## src/rtl/morse_pkg.sv

```systemverilog
// Shared types and constants for the mode-0 Morse transmit scheduler.
// Imported by the scheduler top and its queue.
package morse_pkg;

  localparam int CLK_HZ     = 1_000_000;
  localparam int DELAY_2SEC = 2 * CLK_HZ;

  typedef struct packed {
    logic [7:0] ch;
    logic [4:0] code;
    logic [2:0] len;
  } morse_entry_t;

  typedef enum logic [1:0] {
    ST_IDLE = 2'd0,
    ST_ARM  = 2'd1,
    ST_PLAY = 2'd2
  } sched_state_t;

endpackage

```

## src/rtl/morse_sched_fifo.sv

```systemverilog
// Timestamped character queue with a ripe pointer that trails the
// write pointer by DELAY cycles, one entry ripening per cycle.
module morse_sched_fifo
  import morse_pkg::*;
#(
  parameter int DEPTH = 16,
  parameter int AW    = 4,
  parameter int DELAY = DELAY_2SEC,
  parameter int TS_W  = 22
) (
  input  logic            clk,
  input  logic            rst_n,
  input  logic            i_flush,
  input  logic            i_push,
  input  morse_entry_t    i_entry,
  input  logic [TS_W-1:0] i_ts,
  input  logic            i_pop,
  output morse_entry_t    o_head,
  output logic            o_ready,
  output logic            o_full,
  output logic [AW:0]     o_count
);

  localparam logic [TS_W-1:0] DLY      = TS_W'(DELAY);
  localparam logic [AW:0]     FULL_CNT = (AW+1)'(DEPTH);

  // Pointers carry one extra wrap bit so a full queue of unripe
  // entries is distinguishable from an all-ripe one.
  logic [AW:0]     r_wr;
  logic [AW:0]     r_rd;
  logic [AW:0]     r_ripe;
  morse_entry_t    r_ent [DEPTH];
  logic [TS_W-1:0] r_tsm [DEPTH];

  logic [TS_W-1:0] w_age;
  logic            w_ripen;
  logic            w_wr_en;
  logic            w_rd_en;

  assign o_count = r_wr - r_rd;
  assign o_full  = (o_count == FULL_CNT);
  assign o_ready = (r_rd != r_ripe);
  assign o_head  = r_ent[r_rd[AW-1:0]];

  // Only the oldest unripe entry is aged, so the modular
  // difference never exceeds the timestamp range.
  assign w_age   = i_ts - r_tsm[r_ripe[AW-1:0]];
  assign w_ripen = (r_ripe != r_wr) && (w_age >= DLY);

  // Fullness is judged before any same-cycle pop.
  assign w_wr_en = i_push && !o_full && !i_flush;
  assign w_rd_en = i_pop && o_ready;

  // Entry and timestamp storage, no reset needed.
  always_ff @(posedge clk) begin
    if (w_wr_en) begin
      r_ent[r_wr[AW-1:0]] <= i_entry;
      r_tsm[r_wr[AW-1:0]] <= i_ts;
    end
  end

  // Write, read and ripe pointers; flush empties the queue.
  always_ff @(posedge clk) begin
    if (!rst_n || i_flush) begin
      r_wr   <= '0;
      r_rd   <= '0;
      r_ripe <= '0;
    end else begin
      if (w_wr_en) r_wr   <= r_wr + 1'b1;
      if (w_rd_en) r_rd   <= r_rd + 1'b1;
      if (w_ripen) r_ripe <= r_ripe + 1'b1;
    end
  end

endmodule

```

## src/rtl/morse_tx_scheduler.sv

```systemverilog
// Mode-0 transmit scheduler: delays each keyed character, then
// releases it to the LCD and serialises buzzer words via start/busy.
module morse_tx_scheduler
  import morse_pkg::*;
#(
  parameter int DEPTH   = 16,
  parameter int AW      = 4,
  parameter int DELAY   = DELAY_2SEC,
  parameter int TS_W    = 22,
  parameter int BUSY_TO = 8
) (
  input  logic        clk,
  input  logic        rst_n,
  input  logic        enable,
  input  logic        flush,
  input  logic        in_valid,
  input  logic [7:0]  in_char,
  input  logic [4:0]  in_code,
  input  logic [2:0]  in_len,
  input  logic        buzzer_busy,
  output logic        buzzer_start,
  output logic        xfer_valid,
  output logic [7:0]  xfer_char,
  output logic [4:0]  xfer_code,
  output logic [2:0]  xfer_len,
  output logic [AW:0] count,
  output logic        overflow
);

  localparam int TO_W = $clog2(BUSY_TO + 1);
  localparam logic [TO_W-1:0] TO_LAST = TO_W'(BUSY_TO - 1);

  logic [TS_W-1:0] r_ts;
  sched_state_t    r_state;
  logic [TO_W-1:0] r_to_cnt;
  logic            r_buzzer_start;
  logic            r_xfer_valid;
  logic [7:0]      r_xfer_char;
  logic [4:0]      r_xfer_code;
  logic [2:0]      r_xfer_len;
  logic            r_overflow;

  morse_entry_t    w_entry;
  morse_entry_t    w_head;
  logic            w_ready;
  logic            w_full;
  logic            w_push;
  logic            w_pop;
  logic [AW:0]     w_count;

  assign w_entry = {in_char, in_code, in_len};
  assign w_push  = in_valid && enable;

  // A release needs an idle buzzer word slot, a ripe head and no
  // flush in the same cycle.
  assign w_pop = (r_state == ST_IDLE) && w_ready && enable
              && !buzzer_busy && !flush;

  morse_sched_fifo #(
    .DEPTH (DEPTH),
    .AW    (AW),
    .DELAY (DELAY),
    .TS_W  (TS_W)
  ) u_fifo (
    .clk     (clk),
    .rst_n   (rst_n),
    .i_flush (flush),
    .i_push  (w_push),
    .i_entry (w_entry),
    .i_ts    (r_ts),
    .i_pop   (w_pop),
    .o_head  (w_head),
    .o_ready (w_ready),
    .o_full  (w_full),
    .o_count (w_count)
  );

  // Free-running timestamp, wraps modulo 2**TS_W.
  always_ff @(posedge clk) begin
    if (!rst_n) r_ts <= '0;
    else        r_ts <= r_ts + 1'b1;
  end

  // Release FSM with registered transfer, start and overflow pulses.
  always_ff @(posedge clk) begin
    if (!rst_n) begin
      r_state        <= ST_IDLE;
      r_to_cnt       <= '0;
      r_buzzer_start <= 1'b0;
      r_xfer_valid   <= 1'b0;
      r_xfer_char    <= '0;
      r_xfer_code    <= '0;
      r_xfer_len     <= '0;
      r_overflow     <= 1'b0;
    end else begin
      r_buzzer_start <= 1'b0;
      r_xfer_valid   <= 1'b0;
      r_overflow     <= w_push && w_full && !flush;
      unique case (r_state)
        ST_IDLE: begin
          if (w_pop) begin
            r_xfer_valid <= 1'b1;
            r_xfer_char  <= w_head.ch;
            r_xfer_code  <= w_head.code;
            r_xfer_len   <= w_head.len;
            if (w_head.len != 3'd0) begin
              r_buzzer_start <= 1'b1;
              r_to_cnt       <= '0;
              r_state        <= ST_ARM;
            end
          end
        end
        ST_ARM: begin
          if (buzzer_busy)              r_state  <= ST_PLAY;
          else if (r_to_cnt == TO_LAST) r_state  <= ST_IDLE;
          else                          r_to_cnt <= r_to_cnt + 1'b1;
        end
        ST_PLAY: begin
          if (!buzzer_busy) r_state <= ST_IDLE;
        end
        default: r_state <= ST_IDLE;
      endcase
    end
  end

  assign buzzer_start = r_buzzer_start;
  assign xfer_valid   = r_xfer_valid;
  assign xfer_char    = r_xfer_char;
  assign xfer_code    = r_xfer_code;
  assign xfer_len     = r_xfer_len;
  assign overflow     = r_overflow;
  assign count        = w_count;

endmodule
```

## config.mk

```make
export PLATFORM = asap7
export DESIGN_NAME = morse_tx_scheduler
export DESIGN_NICKNAME = d
export VERILOG_FILES = /design/src/rtl/morse_pkg.sv /design/src/rtl/morse_sched_fifo.sv /design/src/rtl/morse_tx_scheduler.sv
export SDC_FILE = /design/constraint.sdc
export NUM_CORES = 1
export LEC_CHECK = 0
export ABC_CLOCK_PERIOD_IN_PS = 750
export BUFFER_PORTS_ARGS = -buffer_cell BUFx2_ASAP7_75t_R
export CAP_MARGIN = 20
export CORE_ASPECT_RATIO = 0.75
export CORE_MARGIN = 1.5
export CORE_UTILIZATION = 65
export CORNER = BC
export CTS_CLUSTER_SIZE = 10
export DETAILED_ROUTE_END_ITERATION = 12
export PLACE_DENSITY = 0.82
export RECOVER_POWER = 25
export SKIP_CTS_REPAIR_TIMING = 1
export SLEW_MARGIN = 20
export SYNTH_ARGS = -nofsm -noshare
export SYNTH_HDL_FRONTEND = slang
export SYNTH_SLANG_ARGS = --single-unit
```

## constraint.sdc

```tcl
# times in ps, capacitances in fF
create_clock -name clk -period 750 [get_ports clk]
set_clock_uncertainty 15 [all_clocks]
set_input_delay 112.5 -clock clk [delete_from_list [all_inputs] [get_ports clk]]
set_output_delay 112.5 -clock clk [all_outputs]
set_load 1 [all_outputs]
```

==> results of run 1 <==
per-layer routing:
layer,up-vias,global-route usage,share of wire
M1,12500,-,-
M2,18400,0.358,0.38
M3,2642,0.253,0.44
M4,222,0.0369,0.16
M5,6,0.0189,0.019
M6,0,0,0.00075
M7,-,0,0
how the worst min path moves through the flow:
| stage | start | endpoint |
|---|---|---|
| 2_1_floorplan | u_fifo.r_tsm[10][20] | u_fifo.r_tsm[10][20] |
| 3_3_place_gp | u_fifo.r_tsm[10][20] | u_fifo.r_tsm[10][20] |
| 3_5_place_dp | u_fifo.r_tsm[10][20] | u_fifo.r_tsm[10][20] |
| 4_1_cts | u_fifo.r_tsm[0][0] | u_fifo.r_tsm[0][0] |
| 5_1_grt | u_fifo.r_tsm[10][20] | u_fifo.r_tsm[10][20] |
| 6_report | u_fifo.r_tsm[10][20] | u_fifo.r_tsm[10][20] |
flip-flops by register name (all words and copies together) (netlist names), named ones only:
signal	flops
u_fifo.r_tsm	352
xfer_code	5
xfer_valid	1
xfer_len	3
buzzer_start	1
r_ts	22
u_fifo.r_wr	5
u_fifo.r_ripe	5
overflow	1
u_fifo.r_rd	5
xfer_char	8
r_state	2
u_fifo.r_ent	256
r_to_cnt	4
stage by stage:
stage               std cells  total power, µW  setup WS (ps)
floorplan                3817             1690            308
global placement         3810             1710            200
detailed placement       3812             1710            194
CTS                      3908             3170            190
global route             3912             3230            154
finish                   3912             3180            152
report_power, final:
part           leakage, µW  switching (µW)  internal (µW)
Sequential          0.0944            24.8           1420
Clock               0.0253             571            925
Combinational        0.252             103            127
Total                0.372             699           2480
Yosys cell counts, types with 2 or more instances:
cell type               n  area (µm²)
OA21x2_ASAP7_75t_R    340        34.7
OA22x2_ASAP7_75t_R      2       0.292
BUFx6f_ASAP7_75t_R      3       0.437
OR5x1_ASAP7_75t_R       4       0.467
OA211x2_ASAP7_75t_R   192        22.4
AOI211x1_ASAP7_75t_R    4       0.700
AO32x1_ASAP7_75t_R      6       0.700
AO22x1_ASAP7_75t_R     51        6.69
AND5x1_ASAP7_75t_R      7       0.816
XOR2x2_ASAP7_75t_R     15        2.41
AO21x1_ASAP7_75t_R    476        41.6
OR2x2_ASAP7_75t_R      30        2.62
NAND3x1_ASAP7_75t_R     6       0.962
BUFx2_ASAP7_75t_R     297        21.7
AND4x1_ASAP7_75t_R     24        2.45
INVx1_ASAP7_75t_R     223        9.75
XNOR2x2_ASAP7_75t_R    29        4.65
OA31x2_ASAP7_75t_R      6        1.31
FAx1_ASAP7_75t_R        3       0.612
NOR3x1_ASAP7_75t_R      7        1.12
MAJx2_ASAP7_75t_R       7       0.919
AOI21x1_ASAP7_75t_R    43        5.02
AOI22x1_ASAP7_75t_R     6       0.875
OR3x1_ASAP7_75t_R     122        10.7
AOI221x1_ASAP7_75t_R    2       0.408
AO211x2_ASAP7_75t_R     5        1.17
DFFHQNx1_ASAP7_75t_R  678         198
AO222x2_ASAP7_75t_R     2       0.350
AO31x2_ASAP7_75t_R      2       0.467
INVx2_ASAP7_75t_R       2       0.117
OAI21x1_ASAP7_75t_R    50        5.83
AO221x1_ASAP7_75t_R     5       0.729
AND3x1_ASAP7_75t_R     84        7.35
OR4x1_ASAP7_75t_R      33        3.37
NAND2x1_ASAP7_75t_R   505        44.2
BUFx4f_ASAP7_75t_R      2       0.233
NOR2x1_ASAP7_75t_R    175        15.3
BUFx3_ASAP7_75t_R      10       0.875
AND2x2_ASAP7_75t_R    355        31.1
layout by cell type, fill, tap and decap left out, types with 3 or more instances in the layout:
cell	n
BUFx6f_ASAP7_75t_R	4
BUFx3_ASAP7_75t_R	29
AO221x1_ASAP7_75t_R	5
AO22x1_ASAP7_75t_R	51
OR2x2_ASAP7_75t_R	30
NAND2x1_ASAP7_75t_R	503
AND3x1_ASAP7_75t_R	84
AO32x1_ASAP7_75t_R	6
XOR2x2_ASAP7_75t_R	15
AO211x2_ASAP7_75t_R	5
NOR2x1_ASAP7_75t_R	175
MAJx2_ASAP7_75t_R	7
OAI21x1_ASAP7_75t_R	50
XNOR2x2_ASAP7_75t_R	29
BUFx2_ASAP7_75t_R	69
NAND3x1_ASAP7_75t_R	6
AND2x2_ASAP7_75t_R	355
INVx1_ASAP7_75t_R	223
DFFHQNx1_ASAP7_75t_R	675
AOI211x1_ASAP7_75t_R	4
NOR3x1_ASAP7_75t_R	7
OA211x2_ASAP7_75t_R	192
AND5x1_ASAP7_75t_R	7
OR3x1_ASAP7_75t_R	122
AND4x1_ASAP7_75t_R	24
OR5x1_ASAP7_75t_R	4
BUFx16f_ASAP7_75t_R	72
OR4x1_ASAP7_75t_R	33
FAx1_ASAP7_75t_R	3
AO21x1_ASAP7_75t_R	476
AOI21x1_ASAP7_75t_R	43
OA21x2_ASAP7_75t_R	340
OA31x2_ASAP7_75t_R	6
BUFx8_ASAP7_75t_R	9
AOI22x1_ASAP7_75t_R	6
layout make-up:
type                    instances  share of cell area
repair buffers                 93              0.0168
clock inverters                 4             0.00221
multi-input cells            2602               0.505
clock buffers                  92              0.0494
well taps                     218              0.0127
inverters                     225              0.0197
flip-flops and latches        678               0.395
worst max-delay path: stages, from the launching register on:
cell and delay [ps]:
DFFHQNx3_ASAP7_75t_R 71, INVx3_ASAP7_75t_R 35, BUFx6f_ASAP7_75t_R 34, OA211x2_ASAP7_75t_R 50, AO21x1_ASAP7_75t_R 23, OR4x1_ASAP7_75t_R 28, AND4x1_ASAP7_75t_R 27, AND4x2_ASAP7_75t_R 26
AND3x4_ASAP7_75t_R 24, AO32x1_ASAP7_75t_R 22, OR4x1_ASAP7_75t_R 29, AO221x1_ASAP7_75t_R 24, OR5x1_ASAP7_75t_R 29, OA31x2_ASAP7_75t_R 27, OR4x1_ASAP7_75t_R 34, AOI21x1_ASAP7_75t_R 13
kinds of logic after synthesis:
logic type,after synthesis,synth area share
xor gates and xnor gates,44,0.0146
adders and majority gates,10,0.00317
and+or+nand+nor,1355,0.250
AOI/OAI and AO/OA,1193,0.255
buffers and inverters,537,0.0684
DFF,678,0.409
==> results.md, run 1 <==
- For this configuration, the core starts out at a cell density of 0.654.
- In the synthesized netlist, the number of instances is 3,817.
- The number of vias per cell is 8.63.
- The checks that failed: max-capacitance violations, max-slew violations.
- Each instance of the synthesized netlist takes up on average 0.127 µm².
- The root buffer cell is BUFx8_ASAP7_75t_R.
- The worst reg-to-reg path cell count is 15.
- TritonCTS built the clock tree.
- Relative to the synthesized area, the layout overhead comes to 3.65%.
- The area occupied by multi-input gates is 253 µm².
- The sequential element share of the synthesized area is 0.409.
- The worst-case IR drop observed on VDD is 3960 µV.
- The fill cell instance count of the final layout is 3,554.
- In this run the worst hold path is classified as reg2reg.
- Along the worst path, the maximum fanout reaches 80.
- The sequential cells in the finished layout cover a total of 198 µm².
- The total length of routed wires is 10.6 mm.
- The endpoint identified for the worst register-to-register timing path is u_fifo.r_ripe[2].
- The distinct cell type count of the synthesized netlist is 43.
- The average detailed-routed wire length per instance is 2.72 µm.
- In this run the register-to-register setup slack is 152 ps.
- The die covers 918 µm².
- The post-synthesis net count is 3,842.
- For this run, the number of Yosys warnings is 1.
- The fraction of final layout cells with drive strength greater than 1 is 0.321.
- The kind of end point of the critical path is a register.
- The longest clock path from root to sink contains 3 buffers.
- The count of endpoints failing hold in the final timing report was 0.
- For this run, the leading register cell type out of synthesis is DFFHQNx1_ASAP7_75t_R.
- The combined global-route utilization of all metal layers is 0.136.
- The largest net degree at the start of global routing is 99.
- Buffers inserted during clock tree synthesis total 77.
- The last element of the critical path is u_fifo.r_ripe[2].
- The total congestion overflow after global routing is 0.
- The share of async-settable or async-resettable flops after synthesis is 0.
- The routed layout has 33,800 vias.
- The via count of the first global-routing pass is 29,800.
- The core region is 740 µm².
- The number of DRC markers after the initial detailed-route iteration is 769.
- The clock latency on the worst-skew pair is 78 ps.
- The post-layout instance area is 501 µm².
- The run finished, with violations left.
- The critical path launch point type is a register.
- The count of antenna-violating nets left after detailed routing is 0.
- Summed over all nets, the half-perimeter wirelength after detailed placement is 6.28 mm.
- Detailed routing placed a total of 4.70 mm of wire on M3.
- Setup violations remaining at the end of the flow were counted as 0.
- In the final routing, the length of wire on M2 measures 4.06 mm.
- Timing would allow up to 1670 MHz.
- Wire segments on M4 add up to 1.66 mm in the final route.
- For this design the top-level I/O count stands at 46.
- STA puts the critical path data arrival time at 644 ps.
- The startpoint-to-endpoint class of the critical path is reg2reg.
- The clock net sink count is 678.
- Hold is met by 21.2 ps.
- The number of remaining DRC errors is 0.
- The setup TNS after final layout is 0 ps.
- The power density over the cells is 6330 nW/µm².
- The mapped netlist covers 484 µm².
- The post-route core utilization is 0.678.
- From bottom edge to top edge, the die measures 26.6 µm.
- The worst path required time is 796 ps.
- The first global-routing pass estimated 16.2 mm of wire.
- The post-layout net count is 3,702.
- The standard-cell row count is 87.
- For this run, the detailed router's first-pass iteration total came to 4.
- Setup repair after global routing left no endpoint under its margin.
- The tool flagged a number of max-cap violations equal to 1.
- The post-route clock period utilization is 0.797.
- The die extent in x is 34.5 µm.
- After clock tree synthesis, the clock-pin slew on the worst setup and hold paths is 9 ps.
- The count of pins over their slew limit is 124.
- The last weighted congestion value of the routability-driven placer is 0.596.
- 0 antenna diodes ended up in the layout.
- The H-tree generated during clock tree synthesis spans 3 levels.
- During placement, the flow inserted port buffers numbering 45.
- Once placement finished, the instance area stood at 475 µm².
- Synthesis inferred 678 register bits.
- Measured against its own limit, the worst slew margin works out to -0.185.
- The slew at the pin closest to its max-slew limit is 379 ps.
- Counting instances, the worst hold path has a depth of 1.
- The clock period could shrink to 598 ps.
- The leakage power total is 0.372 µW.
Note: power is estimated with default switching activity, not from simulation.
==> inputs of run 2 (changes only) <==
--- a/config.mk
+++ b/config.mk
@@ -5,16 +5,16 @@
 export SDC_FILE = /design/constraint.sdc
 export NUM_CORES = 1
 export LEC_CHECK = 0
-export ABC_CLOCK_PERIOD_IN_PS = 750
+export ABC_CLOCK_PERIOD_IN_PS = 560
 export BUFFER_PORTS_ARGS = -buffer_cell BUFx2_ASAP7_75t_R
 export CAP_MARGIN = 20
 export CORE_ASPECT_RATIO = 0.75
 export CORE_MARGIN = 1.5
-export CORE_UTILIZATION = 65
+export CORE_UTILIZATION = 63
 export CORNER = BC
 export CTS_CLUSTER_SIZE = 10
 export DETAILED_ROUTE_END_ITERATION = 12
-export PLACE_DENSITY = 0.82
+export PLACE_DENSITY = 0.8
 export RECOVER_POWER = 25
 export SKIP_CTS_REPAIR_TIMING = 1
 export SLEW_MARGIN = 20
==> constraint.sdc (replaced) <==
# times in ps, capacitances in fF
create_clock -name clk -period 560 [get_ports clk]
set_clock_uncertainty 15 [all_clocks]
set_input_delay 84 -clock clk [delete_from_list [all_inputs] [get_ports clk]]
set_output_delay 84 -clock clk [all_outputs]
set_load 1 [all_outputs]
==> results.md, run 2 (same netlist as run 1, synthesis figures left out) <==
- The run finished with clean final reports.
- The number of input and output port buffers inserted is 45.
- The routed layout has 34,000 vias.
- At the pin with the least slew margin, the transition time is 318 ps.
- The top cell types in the final layout, fill and taps aside, are DFFHQNx1_ASAP7_75t_R (674), NAND2x1_ASAP7_75t_R (503), AO21x1_ASAP7_75t_R (476).
- For this run the aggregate overflow at the end of global routing stands at 0.
- The critical path launch point type is a register.
- Dividing total power by cell area gives a power density of 8490 nW/µm².
- The data arrival time of the critical path is 586 ps.
- Routability-driven placement finished with a final weighted congestion of 0.601.
- The count of endpoints failing hold in the final timing report is 0.
- Of the available clock period, the critical path in the final layout requires 0.957.
- Setup repair after global routing left no endpoint under its margin.
- The clock latency on the worst-skew pair is 79 ps.
- The floorplan has 88 rows.
- The H-tree was split into 3 levels.
- The placeable core region is 760 µm².
- The number of remaining DRC errors is 0.
- TritonCTS built the clock tree.
- In this run, the number of DRC markers left after iteration 0 of detailed routing was 892.
- The critical path is of the reg2reg type.
- The largest net degree at the start of global routing is 130.
- In this run the tightest slew margin relative to its limit is 0.00539.
- The max-cap check violation count is 0.
- The count of antenna-violating nets left after detailed routing is 0.
- The library cell used most frequently in the layout, excluding fill and tap cells, is DFFHQNx1_ASAP7_75t_R.
- Measured along the x axis, the die boundary spans 35.0 µm.
- The flip-flop count of the largest register, all copies and words added is 352.
- The clock net in this run drives a total of 678 sinks.
- The time the final worst path needs with I/O delays and setup is 536 ps.
- Across every metal layer, demand over resource in global routing totals 0.135.
- After detailed routing, the average wire length per cell comes to 2.77 µm.
- In this run the vertical extent of the chip is 27.0 µm.
- The clock passes through at most 3 buffers.
- The number of buffers inserted during clock tree synthesis is 77.
- The number of antenna diodes in the final layout is 0.
- The via count of the first global-routing pass was 30,200.
- The pre-antenna-repair detailed-routing pass consisted of 4 iterations.
- The top-level I/O count is 46.
- The worst vdd rail ir drop is 5240 µV.
- Detailed placement ended at an HPWL of 6.72 mm.
- After clock tree synthesis, the clock-pin slew on the worst setup and hold paths is 9 ps.
- Summed over all cells, the static leakage comes to 0.378 µW.
- The total length of routed wires is 10.9 mm.
- The number of vias per cell is 8.62.
- The total design power is 4290 µW.
- The maximum fanout count along the critical path is 129.
- The root buffer cell is BUFx8_ASAP7_75t_R.
- The worst path required time is 611 ps.
- For this configuration, the core starts out at a cell density of 0.637.
- The first global-routing pass estimated 16.6 mm of wire.
- Of the cells placed in the final design, the portion with a size suffix greater than 1 is 0.328.
- The peak clock frequency supported by timing is 1870 MHz.
- The type of the most critical hold path is in2reg.
- The count of pins over their slew limit is 0.
- For the final routed database, the setup TNS stands at 0 ps.
- The post-layout net count is 3,735.
- The total die area is 945 µm².
- The kind of end point of the critical path is a register.
- The number of failing setup endpoints in the final timing report is 0.
- The area added between synthesis and finish is 4.48%.
-- run 2: cell count changes in the layout (fill, tap and decap cells not counted), sizes merged --
cell | before | now
CKINVDC | 2 | 1
INV | 227 | 228
BUF | 185 | 221
-- run 2: worst paths after layout --
path,startpoint,end,slack (ps),depth (start not counted)
worst max register to register,register,register,24,15
worst min register to register,u_fifo.r_tsm[14][0],u_fifo.r_tsm[14][0],21,1
worst min-delay path,buzzer_busy,r_state[1],20,2
worst max-delay path,register,register,24,15
-- run 2: report_power, final --
part           internal (µW)  leakage [µW]  total (µW)  switching (µW)
registers               1910        0.0945        1940            30.1
clock network           1270        0.0258        2040             769
logic                    171         0.258         312             142
-- run 2: layout make-up --
class / count / area, µm²
Fill cell: 3646 / 254
Multi-Input combinational cell: 2602 / 253
Sequential cell: 678 / 198
Clock buffer: 95 / 25.5
Timing Repair Buffer: 126 / 11.9
Inverter: 225 / 9.89
Tap cell: 221 / 6.44
Clock inverter: 4 / 0.816
-- run 2: worst max-delay path, stage by stage (launching register included) --
cell,delay [ps]
DFFHQNx3_ASAP7_75t_R,57
BUFx24_ASAP7_75t_R,31
OR2x2_ASAP7_75t_R,37
OA211x2_ASAP7_75t_R,27
AO21x1_ASAP7_75t_R,22
OR3x1_ASAP7_75t_R,25
AND3x1_ASAP7_75t_R,23
MAJx2_ASAP7_75t_R,32
AO21x1_ASAP7_75t_R,29
AO32x1_ASAP7_75t_R,24
OR4x1_ASAP7_75t_R,29
AO221x1_ASAP7_75t_R,24
OR5x1_ASAP7_75t_R,28
OA31x2_ASAP7_75t_R,27
OR4x1_ASAP7_75t_R,33
AOI21x1_ASAP7_75t_R,12
-- run 2: per-layer routing --
| layer | vias to the layer above | wire, µm | share of wire | GRT usage |
|---|---|---|---|---|
| M3 | 2688 | 4910 | 0.45 | 0.256 |
| M5 | 4 | 210 | 0.019 | 0.0202 |
| M7 | - | 0 | 0 | 0 |
| M6 | 0 | 0 | 0 | 0 |
| M4 | 218 | 1710 | 0.16 | 0.0384 |
| M2 | 18600 | 4090 | 0.37 | 0.347 |
| M1 | 12600 | - | - | - |
-- run 2: metrics by stage --
step | util | area [µm²] | hold WS (ps) | setup WS (ps) | std cells
final | 0.665 | 505 | 20.0 | 24.3 | 3951
after global routing | 0.665 | 505 | 15.3 | 20.6 | 3951
after CTS | 0.666 | 505 | 14.3 | 50.8 | 3950
after detailed placement | 0.631 | 479 | 21.0 | 50.9 | 3851
after global placement | 0.631 | 479 | 20.4 | 55.1 | 3851
after floorplan | - | 484 | 19.6 | 118 | 3817
==> inputs of run 3 (changes only) <==
--- a/config.mk
+++ b/config.mk
@@ -5,16 +5,17 @@
 export SDC_FILE = /design/constraint.sdc
 export NUM_CORES = 1
 export LEC_CHECK = 0
-export ABC_CLOCK_PERIOD_IN_PS = 560
+export ABC_AREA = 1
+export ABC_CLOCK_PERIOD_IN_PS = 446
 export BUFFER_PORTS_ARGS = -buffer_cell BUFx2_ASAP7_75t_R
 export CAP_MARGIN = 20
 export CORE_ASPECT_RATIO = 0.75
 export CORE_MARGIN = 1.5
-export CORE_UTILIZATION = 63
+export CORE_UTILIZATION = 57
 export CORNER = BC
 export CTS_CLUSTER_SIZE = 10
 export DETAILED_ROUTE_END_ITERATION = 12
-export PLACE_DENSITY = 0.8
+export PLACE_DENSITY = 0.76
 export RECOVER_POWER = 25
 export SKIP_CTS_REPAIR_TIMING = 1
 export SLEW_MARGIN = 20
==> constraint.sdc (replaced) <==
# times in ps, capacitances in fF
create_clock -name clk -period 446 [get_ports clk]
set_clock_uncertainty 15 [all_clocks]
set_input_delay 66.9 -clock clk [delete_from_list [all_inputs] [get_ports clk]]
set_output_delay 66.9 -clock clk [all_outputs]
set_load 1 [all_outputs]
==> results.md, run 3 <==
- The distinct cell type count of the synthesized netlist is 40.
- TritonCTS built the clock tree.
- The share of synthesized area in the top cell type comes to 0.377.
- The run finished, with violations left.
- The clock net in this run drives a total of 678 sinks.
- The final non-filler cell total is 4,656.
- The last weighted congestion value of the routability-driven placer is 0.592.
- For this design the ratio of total power to cell area is 11,100 nW/µm².
- The time the final worst path needs with I/O delays and setup is 447 ps.
- The wire-length estimate of the detail-placed layout is 7.47 mm.
- The total congestion overflow after global routing is 0.
- The flip-flop count of the largest register, all copies and words added is 352.
- The first-pass GRT wire length is 17.2 mm.
- Sorting the synthesized cells by how often they occur yields DFFHQNx1_ASAP7_75t_R (678), NAND2x1_ASAP7_75t_R (575), AO21x1_ASAP7_75t_R (544).
- In this run the worst path has a maximum fanout of 34.
- STA classifies the critical path endpoint as a register.
- The post-synthesis net count is 4,347.
- In this run the remaining antenna-violating nets after routing total 0.
- The relative slew slack is 0.211.
- The worst vdd rail ir drop is 5200 µV.
- 46 I/O pins were placed.
- The floorplan step defined a core boundary enclosing 907 µm².
- The die extent in x is 38.0 µm.
- The combined global-route utilization of all metal layers is 0.120.
- In the synthesized netlist the async set-or-reset flop fraction comes to 0.
- In this run the clock root is driven by a BUFx8_ASAP7_75t_R.
- In the finished design, the share of the clock period the worst path needs comes to 1.00.
- In this run the cell area of the synthesized design comes to 524 µm².
- The via count of the first global-routing pass is 31,200.
- The setup slack after layout is -1.36 ps.
- After technology mapping, the gate count stands at 4,322.
- The fill cell instance count of the final layout is 4,617.
- The total die area is 1110 µm².
- Leaving out fill and tap cells, the most frequent cells in the layout are DFFHQNx1_ASAP7_75t_R (673), NAND2x1_ASAP7_75t_R (549), AO21x1_ASAP7_75t_R (543).
- Synthesis inferred 678 register bits.
- After clock tree synthesis, the clock-pin slew on the worst setup and hold paths is 9 ps.
- Overall power consumption after layout is estimated at 6320 µW.
- The via count of the routed design is 36,800.
- For this run, the top clock speed supported by timing is 2240 MHz.
- Counting the buffers created by CTS gives 77.
- The initial utilization of the core area, before any placement, comes to 0.578.
- The area added between synthesis and finish is 8.25%.
- Entering global routing, the biggest net connects 105 pins.
- The longest clock path from root to sink contains 3 buffers.
- The tightest min-delay check is of the in2reg type.
- The slew at the pin closest to its max-slew limit is 252 ps.
- The number of failing setup endpoints in the final timing report is 2.
- Data on the critical path arrives at its endpoint at 496 ps.
- Dividing the detail-routed via count by the number of cells gives 7.90.
- Of the cells placed in the final design, the portion with a size suffix greater than 1 is 0.255.
- The number of DRC markers after the initial detailed-route iteration is 754.
- The total length of routed wires is 11.6 mm.
- The clock latency on the worst-skew pair is 79 ps.
- The placed standard-cell area is 528 µm².
- For this run, the detailed router's first-pass iteration total came to 4.
- Summed over all cells, the static leakage comes to 0.424 µW.
- The count of endpoints failing hold in the final timing report is 0.
- Leaving out fill and tap cells, the most frequent cell in the layout is DFFHQNx1_ASAP7_75t_R.
- The number of remaining DRC errors is 0.
- The post-layout instance area is 567 µm².
- Of the synthesized area, sequential elements account for 0.377.
- The height of the chip is 29.3 µm.
- The largest area contributor in the synthesized netlist is DFFHQNx1_ASAP7_75t_R.
- The average detailed-routed wire length per instance is 2.50 µm.
- The most used standard cell by instance count after synthesis is DFFHQNx1_ASAP7_75t_R.
- 0 antenna diodes ended up in the layout.
- In this run the number of H-tree levels came out at 3.
- After synthesis, the cell types taking the most area are DFFHQNx1_ASAP7_75t_R (38%), OA21x2_ASAP7_75t_R (9.7%), NAND2x1_ASAP7_75t_R (9.6%).
- The mean post-synth cell area is 0.121 µm².
- The most used flip-flop cell after synthesis is DFFHQNx1_ASAP7_75t_R.
- The post-layout net count is 4,428.
- The standard-cell row count is 96.
- The count of pins over their slew limit is 0.
- The number of placed instances, taps included, is 4,460.
- The worst path required time is 494 ps.
- The final reports fail on negative setup slack.
- The startpoint-to-endpoint class of the critical path is reg2reg.
- STA classifies the critical path startpoint as a register.
- Across the run, the number of max-cap violations was 0.
- Buffers placed on the I/O ports in this run total 45.
- For this run, the number of Yosys warnings is 1.
run 3: power breakdown:
group | internal, µW | leakage [µW] | switching (µW)
Sequential | 2380 | 0.0973 | 33.3
Clock | 1540 | 0.0250 | 971
Combinational | 585 | 0.302 | 808
Total | 4510 | 0.424 | 1810
run 3: final timing paths:
path                  startpoint                   to  slack, ps  cells past startpoint
max               u_fifo.r_wr[0]   u_fifo.r_tsm[1][6]         -1                     14
min                   in_char[3]  u_fifo.r_ent[7][11]          4                      3
max reg2reg       u_fifo.r_wr[0]   u_fifo.r_tsm[1][6]         -1                     14
min reg2reg  u_fifo.r_tsm[7][15]  u_fifo.r_tsm[7][15]         22                      1
run 3: logic make-up after synthesis:
| family | after synthesis | share of synthesized area |
|---|---|---|
| xor gates and xnor gates | 34 | 0.0105 |
| buffers and inverters | 814 | 0.0940 |
| DFF | 678 | 0.377 |
| AOI/OAI and AO/OA | 1529 | 0.297 |
| and+or+nand+nor | 1263 | 0.220 |
| adders and majority gates | 4 | 0.00142 |
run 3: routing by layer:
layer,up-vias,wire (µm),share of wire,track usage
M1,14000,-,-,-
M2,20200,4800,0.41,0.331
M3,2443,4970,0.43,0.212
M4,181,1680,0.14,0.0318
M5,6,172,0.015,0.0147
M6,0,3,0.00026,0
M7,-,0,0,0
run 3: worst max-delay path: stages (launching register included):
cell                  delay [ps]
DFFHQNx1_ASAP7_75t_R          37
INVx1_ASAP7_75t_R             15
NOR2x1_ASAP7_75t_R            14
FAx1_ASAP7_75t_R              25
FAx1_ASAP7_75t_R              18
INVx1_ASAP7_75t_R             15
FAx1_ASAP7_75t_R              62
AND5x1_ASAP7_75t_R            36
INVx1_ASAP7_75t_R             12
AND3x1_ASAP7_75t_R            36
AND2x4_ASAP7_75t_R            24
NAND2x1_ASAP7_75t_R           13
BUFx6f_ASAP7_75t_R            20
NAND2x1_ASAP7_75t_R           24
OA21x2_ASAP7_75t_R            18
run 3: area by class of cell:
| type | instances | area (µm²) | share of cell area |
|---|---|---|---|
| Clock buffer | 87 | 24.4 | 0.0430 |
| Tap cell | 241 | 7.03 | 0.0124 |
| Timing Repair Buffer | 329 | 35.5 | 0.0625 |
| Sequential cell | 678 | 198 | 0.349 |
| Inverter | 486 | 21.6 | 0.0380 |
| Timing Repair inverter | 1 | 0.0875 | 0.000154 |
| Clock inverter | 4 | 1.28 | 0.00226 |
| Multi-Input combinational cell | 2830 | 280 | 0.493 |
run 3: per-stage QoR:
stage / hold slack, ps / utilization / setup slack, ps / setup TNS (ps)
after floorplan: 20.7 / - / 38.3 / 0
after global placement: 21.4 / 0.582 / 6.54 / 0
after detailed placement: 21.7 / 0.582 / 0.489 / 0
after CTS: -15.3 / 0.611 / -2.02 / -5.37
after global routing: -0.247 / 0.626 / -10.7 / -61.0
final: 4.44 / 0.626 / -1.36 / -2.22
